## src/rtl/uart_msg_pkg.sv

```systemverilog
// Shared types and helpers for the uart_msg_tx byte-stream transmitter.
// Optional macro UART_MSG_TX_PARITY_EN adds the even-parity state to the enum.
package uart_msg_pkg;

  localparam int DATA_BITS = 8;
  localparam int STOP_BITS = 1;

`ifdef UART_MSG_TX_PARITY_EN
  typedef enum logic [2:0] {
    ST_IDLE   = 3'd0,
    ST_START  = 3'd1,
    ST_DATA   = 3'd2,
    ST_PARITY = 3'd3,
    ST_STOP   = 3'd4
  } tx_state_t;
`else
  typedef enum logic [1:0] {
    ST_IDLE  = 2'd0,
    ST_START = 2'd1,
    ST_DATA  = 2'd2,
    ST_STOP  = 2'd3
  } tx_state_t;
`endif

  // Integer clock cycles per serial bit (truncating division).
  function automatic int clks_per_bit(input int clk_hz, input int baud);
    return clk_hz / baud;
  endfunction

endpackage

```

## src/rtl/sync_fifo.sv

```systemverilog
// Single-clock FIFO with registered occupancy count and full/empty flags.
// Pointers wrap naturally because DEPTH is a power of two.
module sync_fifo #(
  parameter int WIDTH = 8,
  parameter int DEPTH = 16
) (
  input  logic                         clk,
  input  logic                         rst_n,
  input  logic                         push,
  input  logic [WIDTH-1:0]             push_data,
  input  logic                         pop,
  output logic [WIDTH-1:0]             pop_data,
  output logic                         full,
  output logic                         empty,
  output logic [$clog2(DEPTH+1)-1:0]   count
);

  localparam int PTR_W = $clog2(DEPTH);
  localparam int CNT_W = $clog2(DEPTH + 1);

  logic [WIDTH-1:0] mem [DEPTH];
  logic [PTR_W-1:0] wr_ptr;
  logic [PTR_W-1:0] rd_ptr;
  logic             push_ok;
  logic             pop_ok;

  // Flags come from the registered count, so a pop never opens room for a same-edge push.
  assign full     = (count == CNT_W'(DEPTH));
  assign empty    = (count == CNT_W'(0));
  assign push_ok  = push && !full;
  assign pop_ok   = pop && !empty;
  assign pop_data = mem[rd_ptr];

  // Storage write; contents need no reset because count gates every read.
  always_ff @(posedge clk) begin
    if (push_ok) begin
      mem[wr_ptr] <= push_data;
    end
  end

  // Pointer and occupancy bookkeeping.
  always_ff @(posedge clk or negedge rst_n) begin
    if (!rst_n) begin
      wr_ptr <= PTR_W'(0);
      rd_ptr <= PTR_W'(0);
      count  <= CNT_W'(0);
    end else begin
      if (push_ok) wr_ptr <= wr_ptr + PTR_W'(1);
      if (pop_ok)  rd_ptr <= rd_ptr + PTR_W'(1);
      case ({push_ok, pop_ok})
        2'b10:   count <= count + CNT_W'(1);
        2'b01:   count <= count - CNT_W'(1);
        default: count <= count;
      endcase
    end
  end

endmodule

```

## src/rtl/uart_msg_tx.sv

```systemverilog
// UART transmitter (8N1, LSB first) fed by an internal byte FIFO.
// Define UART_MSG_TX_PARITY_EN to insert an even-parity bit before the stop bit.
module uart_msg_tx
  import uart_msg_pkg::*;
#(
  parameter int CLK_FREQ_HZ = 100_000_000,
  parameter int BAUD_RATE   = 115_200,
  parameter int FIFO_DEPTH  = 16
) (
  input  logic                              sys_clock_0,
  input  logic                              reset_0,
  input  logic [7:0]                        in_data,
  input  logic                              in_valid,
  output logic                              in_ready,
  output logic                              tx,
  output logic                              busy,
  output logic [$clog2(FIFO_DEPTH+1)-1:0]   fifo_count
);

  localparam int CPB   = clks_per_bit(CLK_FREQ_HZ, BAUD_RATE);
  localparam int CNT_W = (CPB > 1) ? $clog2(CPB) : 1;
  localparam int BIT_W = $clog2(DATA_BITS);

  if (CPB < 2) begin : g_bad_cpb
    $error("uart_msg_tx: CLK_FREQ_HZ/BAUD_RATE must give at least 2 clocks per bit");
  end
  if ((FIFO_DEPTH < 2) || ((FIFO_DEPTH & (FIFO_DEPTH - 1)) != 0)) begin : g_bad_depth
    $error("uart_msg_tx: FIFO_DEPTH must be a power of two >= 2");
  end
  if (STOP_BITS != 1) begin : g_bad_stop
    $error("uart_msg_tx: only one stop bit is supported");
  end

  logic                 fifo_full;
  logic                 fifo_empty;
  logic [7:0]           fifo_data;
  logic                 pop;

  tx_state_t            state, state_n;
  logic [CNT_W-1:0]     baud_cnt, baud_n;
  logic [BIT_W-1:0]     bit_cnt, bit_n;
  logic [DATA_BITS-1:0] shift, shift_n;
  logic                 tx_n;
  logic                 last_tick;
`ifdef UART_MSG_TX_PARITY_EN
  logic                 par, par_n;
`endif

  sync_fifo #(
    .WIDTH (8),
    .DEPTH (FIFO_DEPTH)
  ) u_fifo (
    .clk       (sys_clock_0),
    .rst_n     (reset_0),
    .push      (in_valid),
    .push_data (in_data),
    .pop       (pop),
    .pop_data  (fifo_data),
    .full      (fifo_full),
    .empty     (fifo_empty),
    .count     (fifo_count)
  );

  assign in_ready  = !fifo_full;
  assign busy      = (state != ST_IDLE) || !fifo_empty;
  assign last_tick = (baud_cnt == CNT_W'(CPB - 1));

  // Next-state, counter, shift register and next tx level; tx itself is registered below.
  always_comb begin
    state_n = state;
    baud_n  = baud_cnt;
    bit_n   = bit_cnt;
    shift_n = shift;
    tx_n    = tx;
    pop     = 1'b0;
`ifdef UART_MSG_TX_PARITY_EN
    par_n   = par;
`endif
    case (state)
      ST_IDLE: begin
        if (!fifo_empty) begin
          pop     = 1'b1;
          shift_n = fifo_data;
`ifdef UART_MSG_TX_PARITY_EN
          par_n   = ^fifo_data;
`endif
          baud_n  = CNT_W'(0);
          state_n = ST_START;
          tx_n    = 1'b0;
        end else begin
          tx_n    = 1'b1;
        end
      end
      ST_START: begin
        if (last_tick) begin
          baud_n  = CNT_W'(0);
          bit_n   = BIT_W'(0);
          state_n = ST_DATA;
          tx_n    = shift[0];
        end else begin
          baud_n  = baud_cnt + CNT_W'(1);
        end
      end
      ST_DATA: begin
        if (last_tick) begin
          baud_n = CNT_W'(0);
          if (bit_cnt == BIT_W'(DATA_BITS - 1)) begin
`ifdef UART_MSG_TX_PARITY_EN
            state_n = ST_PARITY;
            tx_n    = par;
`else
            state_n = ST_STOP;
            tx_n    = 1'b1;
`endif
          end else begin
            bit_n   = bit_cnt + BIT_W'(1);
            shift_n = {1'b0, shift[DATA_BITS-1:1]};
            tx_n    = shift[1];
          end
        end else begin
          baud_n = baud_cnt + CNT_W'(1);
        end
      end
`ifdef UART_MSG_TX_PARITY_EN
      ST_PARITY: begin
        if (last_tick) begin
          baud_n  = CNT_W'(0);
          state_n = ST_STOP;
          tx_n    = 1'b1;
        end else begin
          baud_n  = baud_cnt + CNT_W'(1);
        end
      end
`endif
      ST_STOP: begin
        if (last_tick) begin
          baud_n = CNT_W'(0);
          // Chain straight into the next start bit when more data is waiting.
          if (!fifo_empty) begin
            pop     = 1'b1;
            shift_n = fifo_data;
`ifdef UART_MSG_TX_PARITY_EN
            par_n   = ^fifo_data;
`endif
            state_n = ST_START;
            tx_n    = 1'b0;
          end else begin
            state_n = ST_IDLE;
            tx_n    = 1'b1;
          end
        end else begin
          baud_n = baud_cnt + CNT_W'(1);
        end
      end
      default: begin
        state_n = ST_IDLE;
        baud_n  = CNT_W'(0);
        bit_n   = BIT_W'(0);
        tx_n    = 1'b1;
      end
    endcase
  end

  // Transmitter state registers; reset drives the line high immediately.
  always_ff @(posedge sys_clock_0 or negedge reset_0) begin
    if (!reset_0) begin
      state    <= ST_IDLE;
      baud_cnt <= CNT_W'(0);
      bit_cnt  <= BIT_W'(0);
      shift    <= '0;
      tx       <= 1'b1;
`ifdef UART_MSG_TX_PARITY_EN
      par      <= 1'b0;
`endif
    end else begin
      state    <= state_n;
      baud_cnt <= baud_n;
      bit_cnt  <= bit_n;
      shift    <= shift_n;
      tx       <= tx_n;
`ifdef UART_MSG_TX_PARITY_EN
      par      <= par_n;
`endif
    end
  end

endmodule

```

## config.mk

```make
export PLATFORM = ihp-sg13g2
export DESIGN_NAME = uart_msg_tx
export DESIGN_NICKNAME = d
export VERILOG_FILES = /design/src/rtl/uart_msg_pkg.sv /design/src/rtl/sync_fifo.sv /design/src/rtl/uart_msg_tx.sv
export SDC_FILE = /design/constraint.sdc
export NUM_CORES = 1
export LEC_CHECK = 0
export BUFFER_PORTS_ARGS = -buffer_cell sg13g2_buf_2
export CAP_MARGIN = 20
export CORE_MARGIN = 18
export CORE_UTILIZATION = 50
export DETAILED_ROUTE_END_ITERATION = 8
export GPL_TIMING_DRIVEN = 1
export PLACE_DENSITY = 0.69
export SLEW_MARGIN = 20
export SYNTH_ARGS = -nofsm -noshare
export SYNTH_HDL_FRONTEND = slang
export SYNTH_SLANG_ARGS = --single-unit
```

## constraint.sdc

```tcl
create_clock -name sys_clock_0 -period 3.2 [get_ports sys_clock_0]
set_clock_uncertainty 0.05 [all_clocks]
set_input_delay 0.48 -clock sys_clock_0 [delete_from_list [all_inputs] [get_ports sys_clock_0]]
set_output_delay 0.48 -clock sys_clock_0 [all_outputs]
set_load 0.005 [all_outputs]
```

**Word level (Yosys, flattened, before mapping)**

Memory sizes are Yosys's and may differ from the RTL's.
Index checks and enable logic that the tools add are counted.

- Memory bits (writable): 128
- Word-level logic and storage cells: 76
- Register bits after elaboration: 37
- Bits of input ports: 11
- Memories kept: 1

Memories:

| memory | words | bits a word | read ports | clocked after memory_dff | write ports | RTL line | RTL |
|---|---|---|---|---|---|---|---|
| u_fifo.mem | 16 | 8 | 1 | 0 | 1 | sync_fifo.sv:21 | `logic [WIDTH-1:0] mem [DEPTH];` |

- Eq/ne operators: 14
- Reduce and logical (&&, ||, !) cells: 16
- $add $sub $neg: 6
- Multiplexer cells: 31

Operator list:

| operator | count |
|---|---|
| two-way mux 8 bit | 4 |
| one-hot mux 8 bit (3 select lines) | 1 |
| two-way mux 10 bit | 2 |
| one-hot mux 10 bit (2 select lines) | 1 |
| inequality test 2 bit, second input constant | 6 |
| adder 10 x 1 -> 10 bit, second input constant | 1 |
| == test 10 bit, second input constant | 1 |
| two-way mux 1 bit | 10 |
| two-way mux 2 bit | 5 |
| one-hot mux 5 bit (2 select lines) | 1 |
| two-way mux 3 bit | 3 |
| adder 4 x 1 -> 4 bit, second input constant | 2 |
| one-hot mux 2 bit (4 select lines) | 1 |
| AND reduction 4 bit | 2 |
| == test 2 bit, second input constant | 3 |
| one-hot mux 3 bit (2 select lines) | 1 |
| nonzero test 2 bit | 3 |
| adder 5 x 1 -> 5 bit, second input constant | 1 |
| == test 5 bit, second input constant | 1 |
| zero test 5 bit | 1 |
| AND reduction 5 bit | 1 |
| subtractor 5 x 1 -> 5 bit, second input constant | 1 |
| == test 2 x 1 -> 1 bit, second input constant | 2 |
| one-hot mux 1 bit (4 select lines) | 1 |
| other kinds (10) | 12 |

**Longest topological paths before layout**

Gate-level depths: netlist (run 1).

- Word-level depth: 7
- Mapped depth: 8
- Mapped depth without buffers: 5

**Cells and area by module**

From an unflattened synthesis (run 1), not the netlist that was laid out.

- Cells, all modules: 634
- Area total of the unflattened synthesis: 14787.2 sq um

By module, submodules not included:

| module | cells each | instances | area an instance (sq um) |
|---|---|---|---|
| sync_fifo | 492 | 1 | 12332.4 |
| uart_msg_tx | 142 | 1 | 2454.8 |

**Worst setup path after synthesis (run 1)**

Ideal clock, no wire load.

- Path kind: in2reg
- Start point: input in_valid
- End point: memory u_fifo.mem[11][0]
- Data arrival time: 1.195 ns
- Setup time: 0.122 ns
- Path slack: 1.832 ns
- Stages: 7
- Buffers on the path: 2
- Required time: 3.028 ns
- Cell sequence: inv_1 a21oi_2 nand3_1 buf_8 nor3_2 buf_8 mux2_1

- Word-level cells in the longest chain between the ends: 3

Ends and longest elaborated chain:

| element | RTL line | RTL |
|---|---|---|
| from (decl) | uart_msg_tx.sv:13 | `input logic in_valid,` |
| logical AND 1 bit | sync_fifo.sv:30 | `assign push_ok = push && !full;` |
| two-way mux 1 bit | sync_fifo.sv:36 | `if (push_ok) begin` |
| two-way mux 1 bit (implied by the code) | sync_fifo.sv:37 | `mem[wr_ptr] <= push_data;` |
| to (decl) | sync_fifo.sv:21 |  |

No other way between the ends.

**Worst setup path after layout (run 1)**

- Start point: register u_fifo.count[0]
- End point: memory u_fifo.mem[12][5]

- Word-level cells in the longest chain between the ends: 5

Ends and longest elaborated chain:

| element | RTL line | RTL |
|---|---|---|
| from (decl) | sync_fifo.sv:15 | `output logic [$clog2(DEPTH+1)-1:0] count` |
| from (signal assigned) | sync_fifo.sv:51 | `2'b10: count <= count + CNT_W'(1);` |
| from (signal assigned) | sync_fifo.sv:52 | `2'b01: count <= count - CNT_W'(1);` |
| from (signal assigned) | sync_fifo.sv:53 | `default: count <= count;` |
| == test 5 bit | sync_fifo.sv:28 | `assign full = (count == CNT_W'(DEPTH));` |
| zero test 1 bit | sync_fifo.sv:30 |  |
| logical AND 1 bit | sync_fifo.sv:30 |  |
| two-way mux 1 bit | sync_fifo.sv:36 |  |
| two-way mux 1 bit (implied by the code) | sync_fifo.sv:37 |  |

No other way between the ends.

==> results of run 1 <==
[layer usage]
| metal | vias up | GRT usage | part of all wire |
|---|---|---|---|
| Metal5 | - | 0 | 0 |
| Metal4 | 0 | 0.00135 | 0.035 |
| Metal3 | 131 | 0.126 | 0.44 |
| Metal2 | 2410 | 0.199 | 0.52 |
| Metal1 | 2625 | - | - |
[layout make-up]
type                       count  area share
inverter                      17     0.00558
multi-input combinational    377       0.343
tie                          128      0.0549
timing repair buffer          60      0.0277
clock buffer                  49      0.0890
clock inverter                 5     0.00161
sequential                   165       0.478
[power breakdown]
part           switching (uW)  total, uW  internal, uW
clock                     675       2160          1490
combinational             476       1290           809
sequential                356       4350          3990
total                    1510       7790          6280
[state kept, by name, summed over array words and instances (netlist names)]
register and flops:
u_fifo.mem 128, baud_cnt 10, shift 8, u_fifo.count 5
u_fifo.rd_ptr 4, u_fifo.wr_ptr 4, bit_cnt 3, state 2
tx 1
[path summary, 6_finish.rpt]
| check | startpoint | to | depth (start not counted) |
|---|---|---|---|
| min in group asynchronous | reset_0 | baud_cnt[1]$_DFFE_PN0P_ | 1 |
| setup reg to reg | u_fifo.count[0]$_DFFE_PN0P_ | u_fifo.mem[12][5]$_DFFE_PP_ | 5 |
| hold / removal | shift[7]$_DFFE_PN0P_ | shift[7]$_DFFE_PN0P_ | 2 |
| setup / recovery | u_fifo.count[0]$_DFFE_PN0P_ | u_fifo.mem[12][5]$_DFFE_PP_ | 5 |
| max in group asynchronous | reset_0 | shift[1]$_DFFE_PN0P_ | 4 |
| hold reg to reg | shift[7]$_DFFE_PN0P_ | shift[7]$_DFFE_PN0P_ | 2 |
[synth_stat cells]
cell type	instances	area share
nor3_2	1	0.0011
nor3_1	17	0.011
mux4_1	31	0.081
nor2_2	1	0.00074
mux2_1	142	0.18
buf_2	18	0.011
a21oi_2	2	0.0020
nand4_1	7	0.0052
a22oi_1	9	0.0067
nand2_1	28	0.014
nand2b_1	7	0.0043
inv_1	16	0.0059
or2_1	6	0.0037
buf_8	6	0.0097
buf_1	26	0.013
nand2_2	1	0.00074
o21ai_1	17	0.011
and3_1	3	0.0026
a21o_1	7	0.0061
nor4_1	4	0.0030
nor2b_2	2	0.0017
xnor2_1	12	0.012
or4_1	1	0.00099
dfrbpq_1	165	0.55
or4_2	1	0.0011
a221oi_1	4	0.0040
inv_2	1	0.00050
nand3b_1	5	0.0043
nand3_1	13	0.0081
buf_4	11	0.011
a21oi_1	15	0.0093
and2_1	4	0.0025
xor2_1	4	0.0040
nor2b_1	4	0.0025
or3_1	1	0.00087
tiehi	1	0.00050
and4_1	3	0.0030
nor2_1	23	0.011
nor4_2	2	0.0030
[critical path, delay by kind of cell, from the launching register on]
kind,cells,cell delay [ns]
compound gates,1,0.19
flops,1,0.27
mux,1,0.26
simple gates,3,1.12
[cell families after synthesis]
logic type | synth area share
multiplexers | 0.257
flip-flops | 0.552
AND/OR/NAND/NOR | 0.0853
buffers and inverters | 0.0511
AO/OA/AOI/OAI | 0.0385
XOR/XNOR | 0.0159
other | 0.000496
[through the flow]
step	std cells	hold slack (ns)
finish	801	0.259
global route	801	0.243
CTS	801	0.246
detailed placement	747	0.253
global placement	747	0.249
floorplan	748	0.231
==> results.json, run 1 <==
{
  "cts_hold_buf": 0,
  "clk_pin_slew_ns": 0.03,
  "crit_type": "flip-flop to flip-flop",
  "grt_pass1_vias": 5456,
  "timing.final.ws_setup_ns": 1.19,
  "drcViolationCount": 0,
  "status": "complete, but fails checks",
  "synth_area_um2": 14600,
  "die_area_um2": 42900,
  "cts_max_level": 5,
  "ios": 19,
  "placed_cell_area_um2": 15400,
  "power.total_uw": 7790,
  "setup_violations": 0,
  "finalHoldViolations": 0,
  "cp.required_ns": 3.39,
  "crit_path_top_delay_cell": "nand3_1",
  "maxCapViolCount": 0,
  "mostFrequentLayoutCell": "dfrbpq_1",
  "fill_cells": 1424,
  "num_rows": 45,
  "port_buffers": 18,
  "avgSynthCellArea_um2": 23.6,
  "drtIter0Drc": 299,
  "drv_fanout": 1,
  "cts_buffer_depth": 3,
  "seq_area_um2": 8080,
  "synth.distinct_cells": 39,
  "start_util": 0.505,
  "worst_pin_slew_ns": 0.868,
  "period_needed_ns": 2.01,
  "synthCells": 621,
  "area_delta_synth_final_pct": 15.5,
  "synth-seq-cells": 165,
  "nWellTaps": 0,
  "synth_warnings": 1,
  "core-area_um2": 29000,
  "vias_per_cell": 6.45,
  "period_share": 0.630,
  "die_h_um": 207,
  "start_kind": "flip-flop",
  "vdd_ir_drop_max_v": 0.00403,
  "overflow": 0,
  "slew_violations": 0,
  "crit_chain": "or4_1 > o21ai_1 > nor3_1 > nand3_1 > mux2_1",
  "vias": 5166,
  "cts_root_buf": "buf_8",
  "total_leakage_power_uw": 0.873,
  "utilization": 0.583,
  "n_antenna_cell": 0,
  "rsz0062_at_grt": "false",
  "gp_congestion": 0.447,
  "cts_setup_buffers": 0,
  "antenna_found_initial": 0,
  "post_cts_resized": 0,
  "cts_tree": "done",
  "clock_latency_ns": 0.37,
  "detail-route-antenna-nets": 0,
  "final_cell_mix": "dfrbpq_1 (165), mux2_1 (142), tiehi (128)",
  "multi_input_area_um2": 5800,
  "violations": "max-fanout violations",
  "die_w_um": 207,
  "min_path_type": "flip-flop to flip-flop",
  "crit_path_end_kind": "flip-flop",
  "design_area_um2": 16900,
  "grt_usage": 0.0797,
  "drt-metal2-wl_um": 12700,
  "preCtsSetupSlack_ns": 1.17,
  "firstDrtPassIters": 4,
  "cts_made_buffers": 49,
  "grt_max_degree": 17,
  "metal4WireLength_um": 857,
  "arrival_ns": 2.21,
  "r2r_slack_ns": 1.19,
  "wl_metal3_um": 10900,
  "fin_nets": 809,
  "max_freq_mhz": 496,
  "dp_hpwl_um": 17700,
  "powerDensity_nw_per_um2": 461,
  "max_stage_delay_ns": 0.65,
  "cp_max_fo": 8,
  "drive_gt1_frac": 0.0974,
  "finalSetupTns_ns": 0,
  "grt_pass1_wl_um": 38800,
  "slew_headroom": 0.654,
  "cts.sinks": 165,
  "yosysSeqAreaShare": 0.552,
  "routed_wl_um": 24400,
  "wl_per_cell_um": 30.5
}
Note: power is estimated with default switching activity, not from simulation.
==> run 2, diff against run 1 <==
==> constraint.sdc (replaced) <==
create_clock -name sys_clock_0 -period 2 [get_ports sys_clock_0]
set_clock_uncertainty 0.05 [all_clocks]
set_input_delay 0.3 -clock sys_clock_0 [delete_from_list [all_inputs] [get_ports sys_clock_0]]
set_output_delay 0.3 -clock sys_clock_0 [all_outputs]
set_load 0.005 [all_outputs]
==> results.json, run 2 (same netlist as run 1, synthesis figures left out) <==
{
  "cts_hold_buf": 0,
  "die_area_um2": 42900,
  "vias_per_cell": 6.19,
  "drcViolationCount": 0,
  "ios": 19,
  "drive_gt1_frac": 0.117,
  "overflow": 0,
  "cts_root_buf": "buf_8",
  "cp_max_fo": 7,
  "setup_violations": 0,
  "wl_metal3_um": 10800,
  "n_antenna_cell": 0,
  "total_leakage_power_uw": 0.866,
  "finalHoldViolations": 0,
  "cts_max_level": 5,
  "fin_nets": 829,
  "largest_reg_flops": 128,
  "crit_path_end_kind": "flip-flop",
  "slew_headroom": 0.790,
  "powerDensity_nw_per_um2": 727,
  "r2r-start": "u_fifo.count[0]$_DFFE_PN0P_",
  "cts_made_buffers": 49,
  "holdWs_ns": 0.0906,
  "critPathLaunch": "u_fifo.count[0]$_DFFE_PN0P_",
  "vdd_ir_drop_max_v": 0.00671,
  "drtIter0Drc": 242,
  "multi_input_area_um2": 5800,
  "placed_cell_area_um2": 15700,
  "grt_pass1_wl_um": 38900,
  "port_buffers": 18,
  "core-area_um2": 29000,
  "clock_latency_ns": 0.37,
  "start_kind": "flip-flop",
  "cts_setup_buffers": 0,
  "detail-route-antenna-nets": 0,
  "grt_max_degree": 17,
  "status": "complete, but fails checks",
  "cts_buffer_depth": 3,
  "maxUsedRoutingLayer": "Metal4",
  "metal4WireLength_um": 734,
  "gp_congestion": 0.467,
  "cts.sinks": 165,
  "combPwrFrac": 0.172,
  "mostFrequentLayoutCell": "dfrbpq_1",
  "p_sw_uw": 2390,
  "dp_hpwl_um": 17900,
  "min_path_type": "primary input to async pin",
  "period_needed_ns": 1.84,
  "drt-metal2-wl_um": 13000,
  "nWellTaps": 0,
  "largest-register": "u_fifo.mem",
  "start_util": 0.505,
  "seq_area_um2": 8080,
  "design_area_um2": 17200,
  "p_seq_frac": 0.554,
  "max_freq_mhz": 544,
  "maxCapViolCount": 0,
  "r2r_slack_ns": 0.16,
  "crit_type": "flip-flop to flip-flop",
  "p_int_uw": 10100,
  "die_w_um": 207,
  "firstDrtPassIters": 4,
  "reg.largest.list": "u_fifo.mem: 128 flops, baud_cnt: 10 flops, shift: 8 flops",
  "antenna_found_initial": 0,
  "die_h_um": 207,
  "area_delta_synth_final_pct": 17.4,
  "grt_usage": 0.0797,
  "preCtsSetupSlack_ns": 0.187,
  "worst_pin_slew_ns": 0.527,
  "fill_cells": 1391,
  "post_cts_resized": 0,
  "cts_tree": "done",
  "num_rows": 45,
  "arrival_ns": 2.04,
  "slew_violations": 0,
  "timing.final.ws_setup_ns": 0.160,
  "wl_per_cell_um": 29.8,
  "grt_pass1_vias": 5570,
  "vias": 5084,
  "p_clk_frac": 0.275,
  "clk_pin_slew_ns": 0.03,
  "period_share": 0.920,
  "routed_wl_um": 24500,
  "rsz0062_at_grt": "false",
  "final_cell_mix": "dfrbpq_1 (165), mux2_1 (142), tiehi (128)",
  "swShare": 0.192,
  "drv_fanout": 1,
  "finalSetupTns_ns": 0,
  "cp.required_ns": 2.20,
  "violations": "max-fanout violations"
}
run 2: changes by cell type in the layout (fill, tap and decap cells not counted), sizes merged:
cell | previous run | this run
buf | 109 | 129
run 2: worst paths after layout:
check                                               endpoint  depth (start not counted)
min in group sys_clock_0          u_fifo.mem[4][7]$_DFFE_PP_                          2
max in group asynchronous       u_fifo.wr_ptr[1]$_DFFE_PN0P_                          3
worst min-delay path                 baud_cnt[1]$_DFFE_PN0P_                          1
worst min register to register    u_fifo.mem[6][5]$_DFFE_PP_                          1
worst max register to register   u_fifo.mem[11][6]$_DFFE_PP_                          7
worst max-delay path             u_fifo.mem[11][6]$_DFFE_PP_                          7
run 2: power by group through the flow:
| stage | Clock (uW) | Combinational, uW | Sequential (uW) |
|---|---|---|---|
| CTS | 3470 | 2160 | 6930 |
| global route | 3620 | 2330 | 7030 |
| finish | 3430 | 2140 | 6920 |
| floorplan | 0 | 1790 | 6730 |
| global placement | 0 | 2080 | 6910 |
| detailed placement | 0 | 2130 | 6960 |
run 2: per-layer routing:
layer | global-route usage | vias to the layer above
Metal5 | 0 | -
Metal4 | 0.00572 | 0
Metal3 | 0.127 | 80
Metal2 | 0.194 | 2345
Metal1 | - | 2659
run 2: cell type report:
type | instances | share of cell area
clock buffer | 49 | 0.0875
inverter | 17 | 0.00549
tie | 128 | 0.0540
multi-input combinational | 377 | 0.337
timing repair buffer | 80 | 0.0438
sequential | 165 | 0.470
clock inverter | 5 | 0.00158
run 2: worst max-delay path, stage by stage, from the launching register on:
cell and delay, ns:
dfrbpq_1 0.18, buf_1 0.17, nor4_2 0.14, a21oi_2 0.17, nand3_1 0.34, nor3_2 0.33
buf_8 0.18, mux2_1 0.16
run 2: through the flow:
stage          power [uW]   util  cells
2_1_floorplan        8520      -    748
3_3_place_gp         8990  0.540    767
3_5_place_dp         9090  0.540    767
4_1_cts             12600  0.593    821
5_1_grt             13000  0.593    821
6_report            12500  0.593    821
==> run 3, diff against run 2 <==
--- a/config.mk
+++ b/config.mk
@@ -7,7 +7,7 @@
 export LEC_CHECK = 0
 export BUFFER_PORTS_ARGS = -buffer_cell sg13g2_buf_2
 export CAP_MARGIN = 20
-export CORE_MARGIN = 18
+export CORE_MARGIN = 25
 export CORE_UTILIZATION = 50
 export DETAILED_ROUTE_END_ITERATION = 8
 export GPL_TIMING_DRIVEN = 1
==> results.json, run 3 (same netlist as run 1, synthesis figures left out) <==
{
  "status": "complete, but fails checks",
  "violations": "max-fanout violations",
  "max_freq_mhz": 547,
  "drive_gt1_frac": 0.108,
  "crit_path_end_kind": "flip-flop",
  "overflow": 0,
  "slew_violations": 0,
  "cp.required_ns": 2.19,
  "die_w_um": 221,
  "cts.sinks": 165,
  "mostFrequentLayoutCell": "dfrbpq_1",
  "cts_buffer_depth": 3,
  "nWellTaps": 0,
  "period_share": 0.914,
  "largest_reg_flops": 128,
  "cts_made_buffers": 49,
  "clk_pin_slew_ns": 0.03,
  "crit_path_top_delay_cell": "nor4_1",
  "final_cell_mix": "dfrbpq_1 (165), mux2_1 (142), tiehi (128)",
  "detail-route-antenna-nets": 0,
  "post_cts_resized": 0,
  "area_delta_synth_final_pct": 17.1,
  "crit_chain": "or4_1 > o21ai_1 > nor4_1 > mux2_1",
  "cp_top_family": "simple AND/OR/NAND/NOR gates",
  "grt_pass1_vias": 5603,
  "port_buffers": 18,
  "crit_type": "flip-flop to flip-flop",
  "die_area_um2": 48900,
  "cts_max_level": 5,
  "max_stage_delay_ns": 0.92,
  "worst_pin_slew_ns": 1.17,
  "holdWs_ns": 0.0786,
  "vias": 5163,
  "cts_tree": "done",
  "vias_per_cell": 6.28,
  "slew_headroom": 0.533,
  "grt_usage": 0.0707,
  "drtIter0Drc": 194,
  "cp_num_buf_inv": 0,
  "maxCapViolCount": 0,
  "start_kind": "flip-flop",
  "clock_latency_ns": 0.37,
  "dp_hpwl_um": 18200,
  "period_needed_ns": 1.83,
  "vdd_ir_drop_max_v": 0.0163,
  "routed_wl_um": 25100,
  "start_util": 0.517,
  "n_antenna_cell": 0,
  "grt_max_degree": 17,
  "die_h_um": 221,
  "reg.largest.list": "u_fifo.mem: 128 flops, baud_cnt: 10 flops, shift: 8 flops",
  "wl_per_cell_um": 30.5,
  "drv_fanout": 1,
  "ios": 19,
  "antenna_found_initial": 0,
  "power.total_uw": 12500,
  "cts_hold_buf": 0,
  "cts_setup_buffers": 0,
  "fin_nets": 830,
  "drcViolationCount": 0,
  "num_rows": 44,
  "finalSetupTns_ns": 0,
  "firstDrtPassIters": 4,
  "arrival_ns": 2.02,
  "min_path_type": "primary input to flip-flop",
  "rsz0062_at_grt": "false",
  "cts_root_buf": "buf_8",
  "gp_congestion": 0.481,
  "cp_max_fo": 8,
  "largest-register": "u_fifo.mem",
  "finalHoldViolations": 0,
  "total_leakage_power_uw": 0.824,
  "core-area_um2": 28300,
  "powerDensity_nw_per_um2": 732,
  "setup_violations": 0,
  "grt_pass1_wl_um": 39300
}
run 3: where the power goes:
part           switching [uW]  internal [uW]  total, uW
clock                    1080           2380       3460
combinational             852           1340       2200
sequential                508           6380       6890
total                    2440          10100      12500
run 3: path summary, 6_finish.rpt:
kind	startpoint	cells past startpoint	end	slack, ns
min reg2reg	bit_cnt[2]$_DFFE_PN0P_	2	bit_cnt[2]$_DFFE_PN0P_	0.26
max reg2reg	u_fifo.count[2]$_DFFE_PN0P_	4	u_fifo.mem[14][1]$_DFFE_PP_	0.17
min in group asynchronous	reset_0	1	state[1]$_DFFE_PN0P_	0.11
max in group asynchronous	reset_0	3	shift[3]$_DFFE_PN0P_	1.28
max	u_fifo.count[2]$_DFFE_PN0P_	4	u_fifo.mem[14][1]$_DFFE_PP_	0.17
min	in_data[5]	2	u_fifo.mem[4][5]$_DFFE_PP_	0.08
run 3: metal layers:
metal   up-vias  track usage  wire, um
Metal5        -            0         5
Metal4        2     0.000453       719
Metal3      106        0.114     11200
Metal2     2389        0.175     13100
Metal1     2666            -         -
run 3: metrics by stage:
step           instances  worst slack [ns]   util  instance area [um2]
6_report             822             0.171  0.605                17100
5_1_grt              822          0.000682  0.605                17100
4_1_cts              822             0.138  0.605                17100
3_5_place_dp         768             0.144  0.551                15600
3_3_place_gp         768             0.195  0.551                15600
2_1_floorplan        748             0.653      -                15600
run 3: area by class of cell:
type	instances	area [um2]
fillers	1356	11200
flip-flops and latches	165	8080
multi-input cells	377	5800
clock buffers	49	1500
tie cells	128	929
repair buffers	81	709
inverters	17	94.3
clock inverters	5	27.2
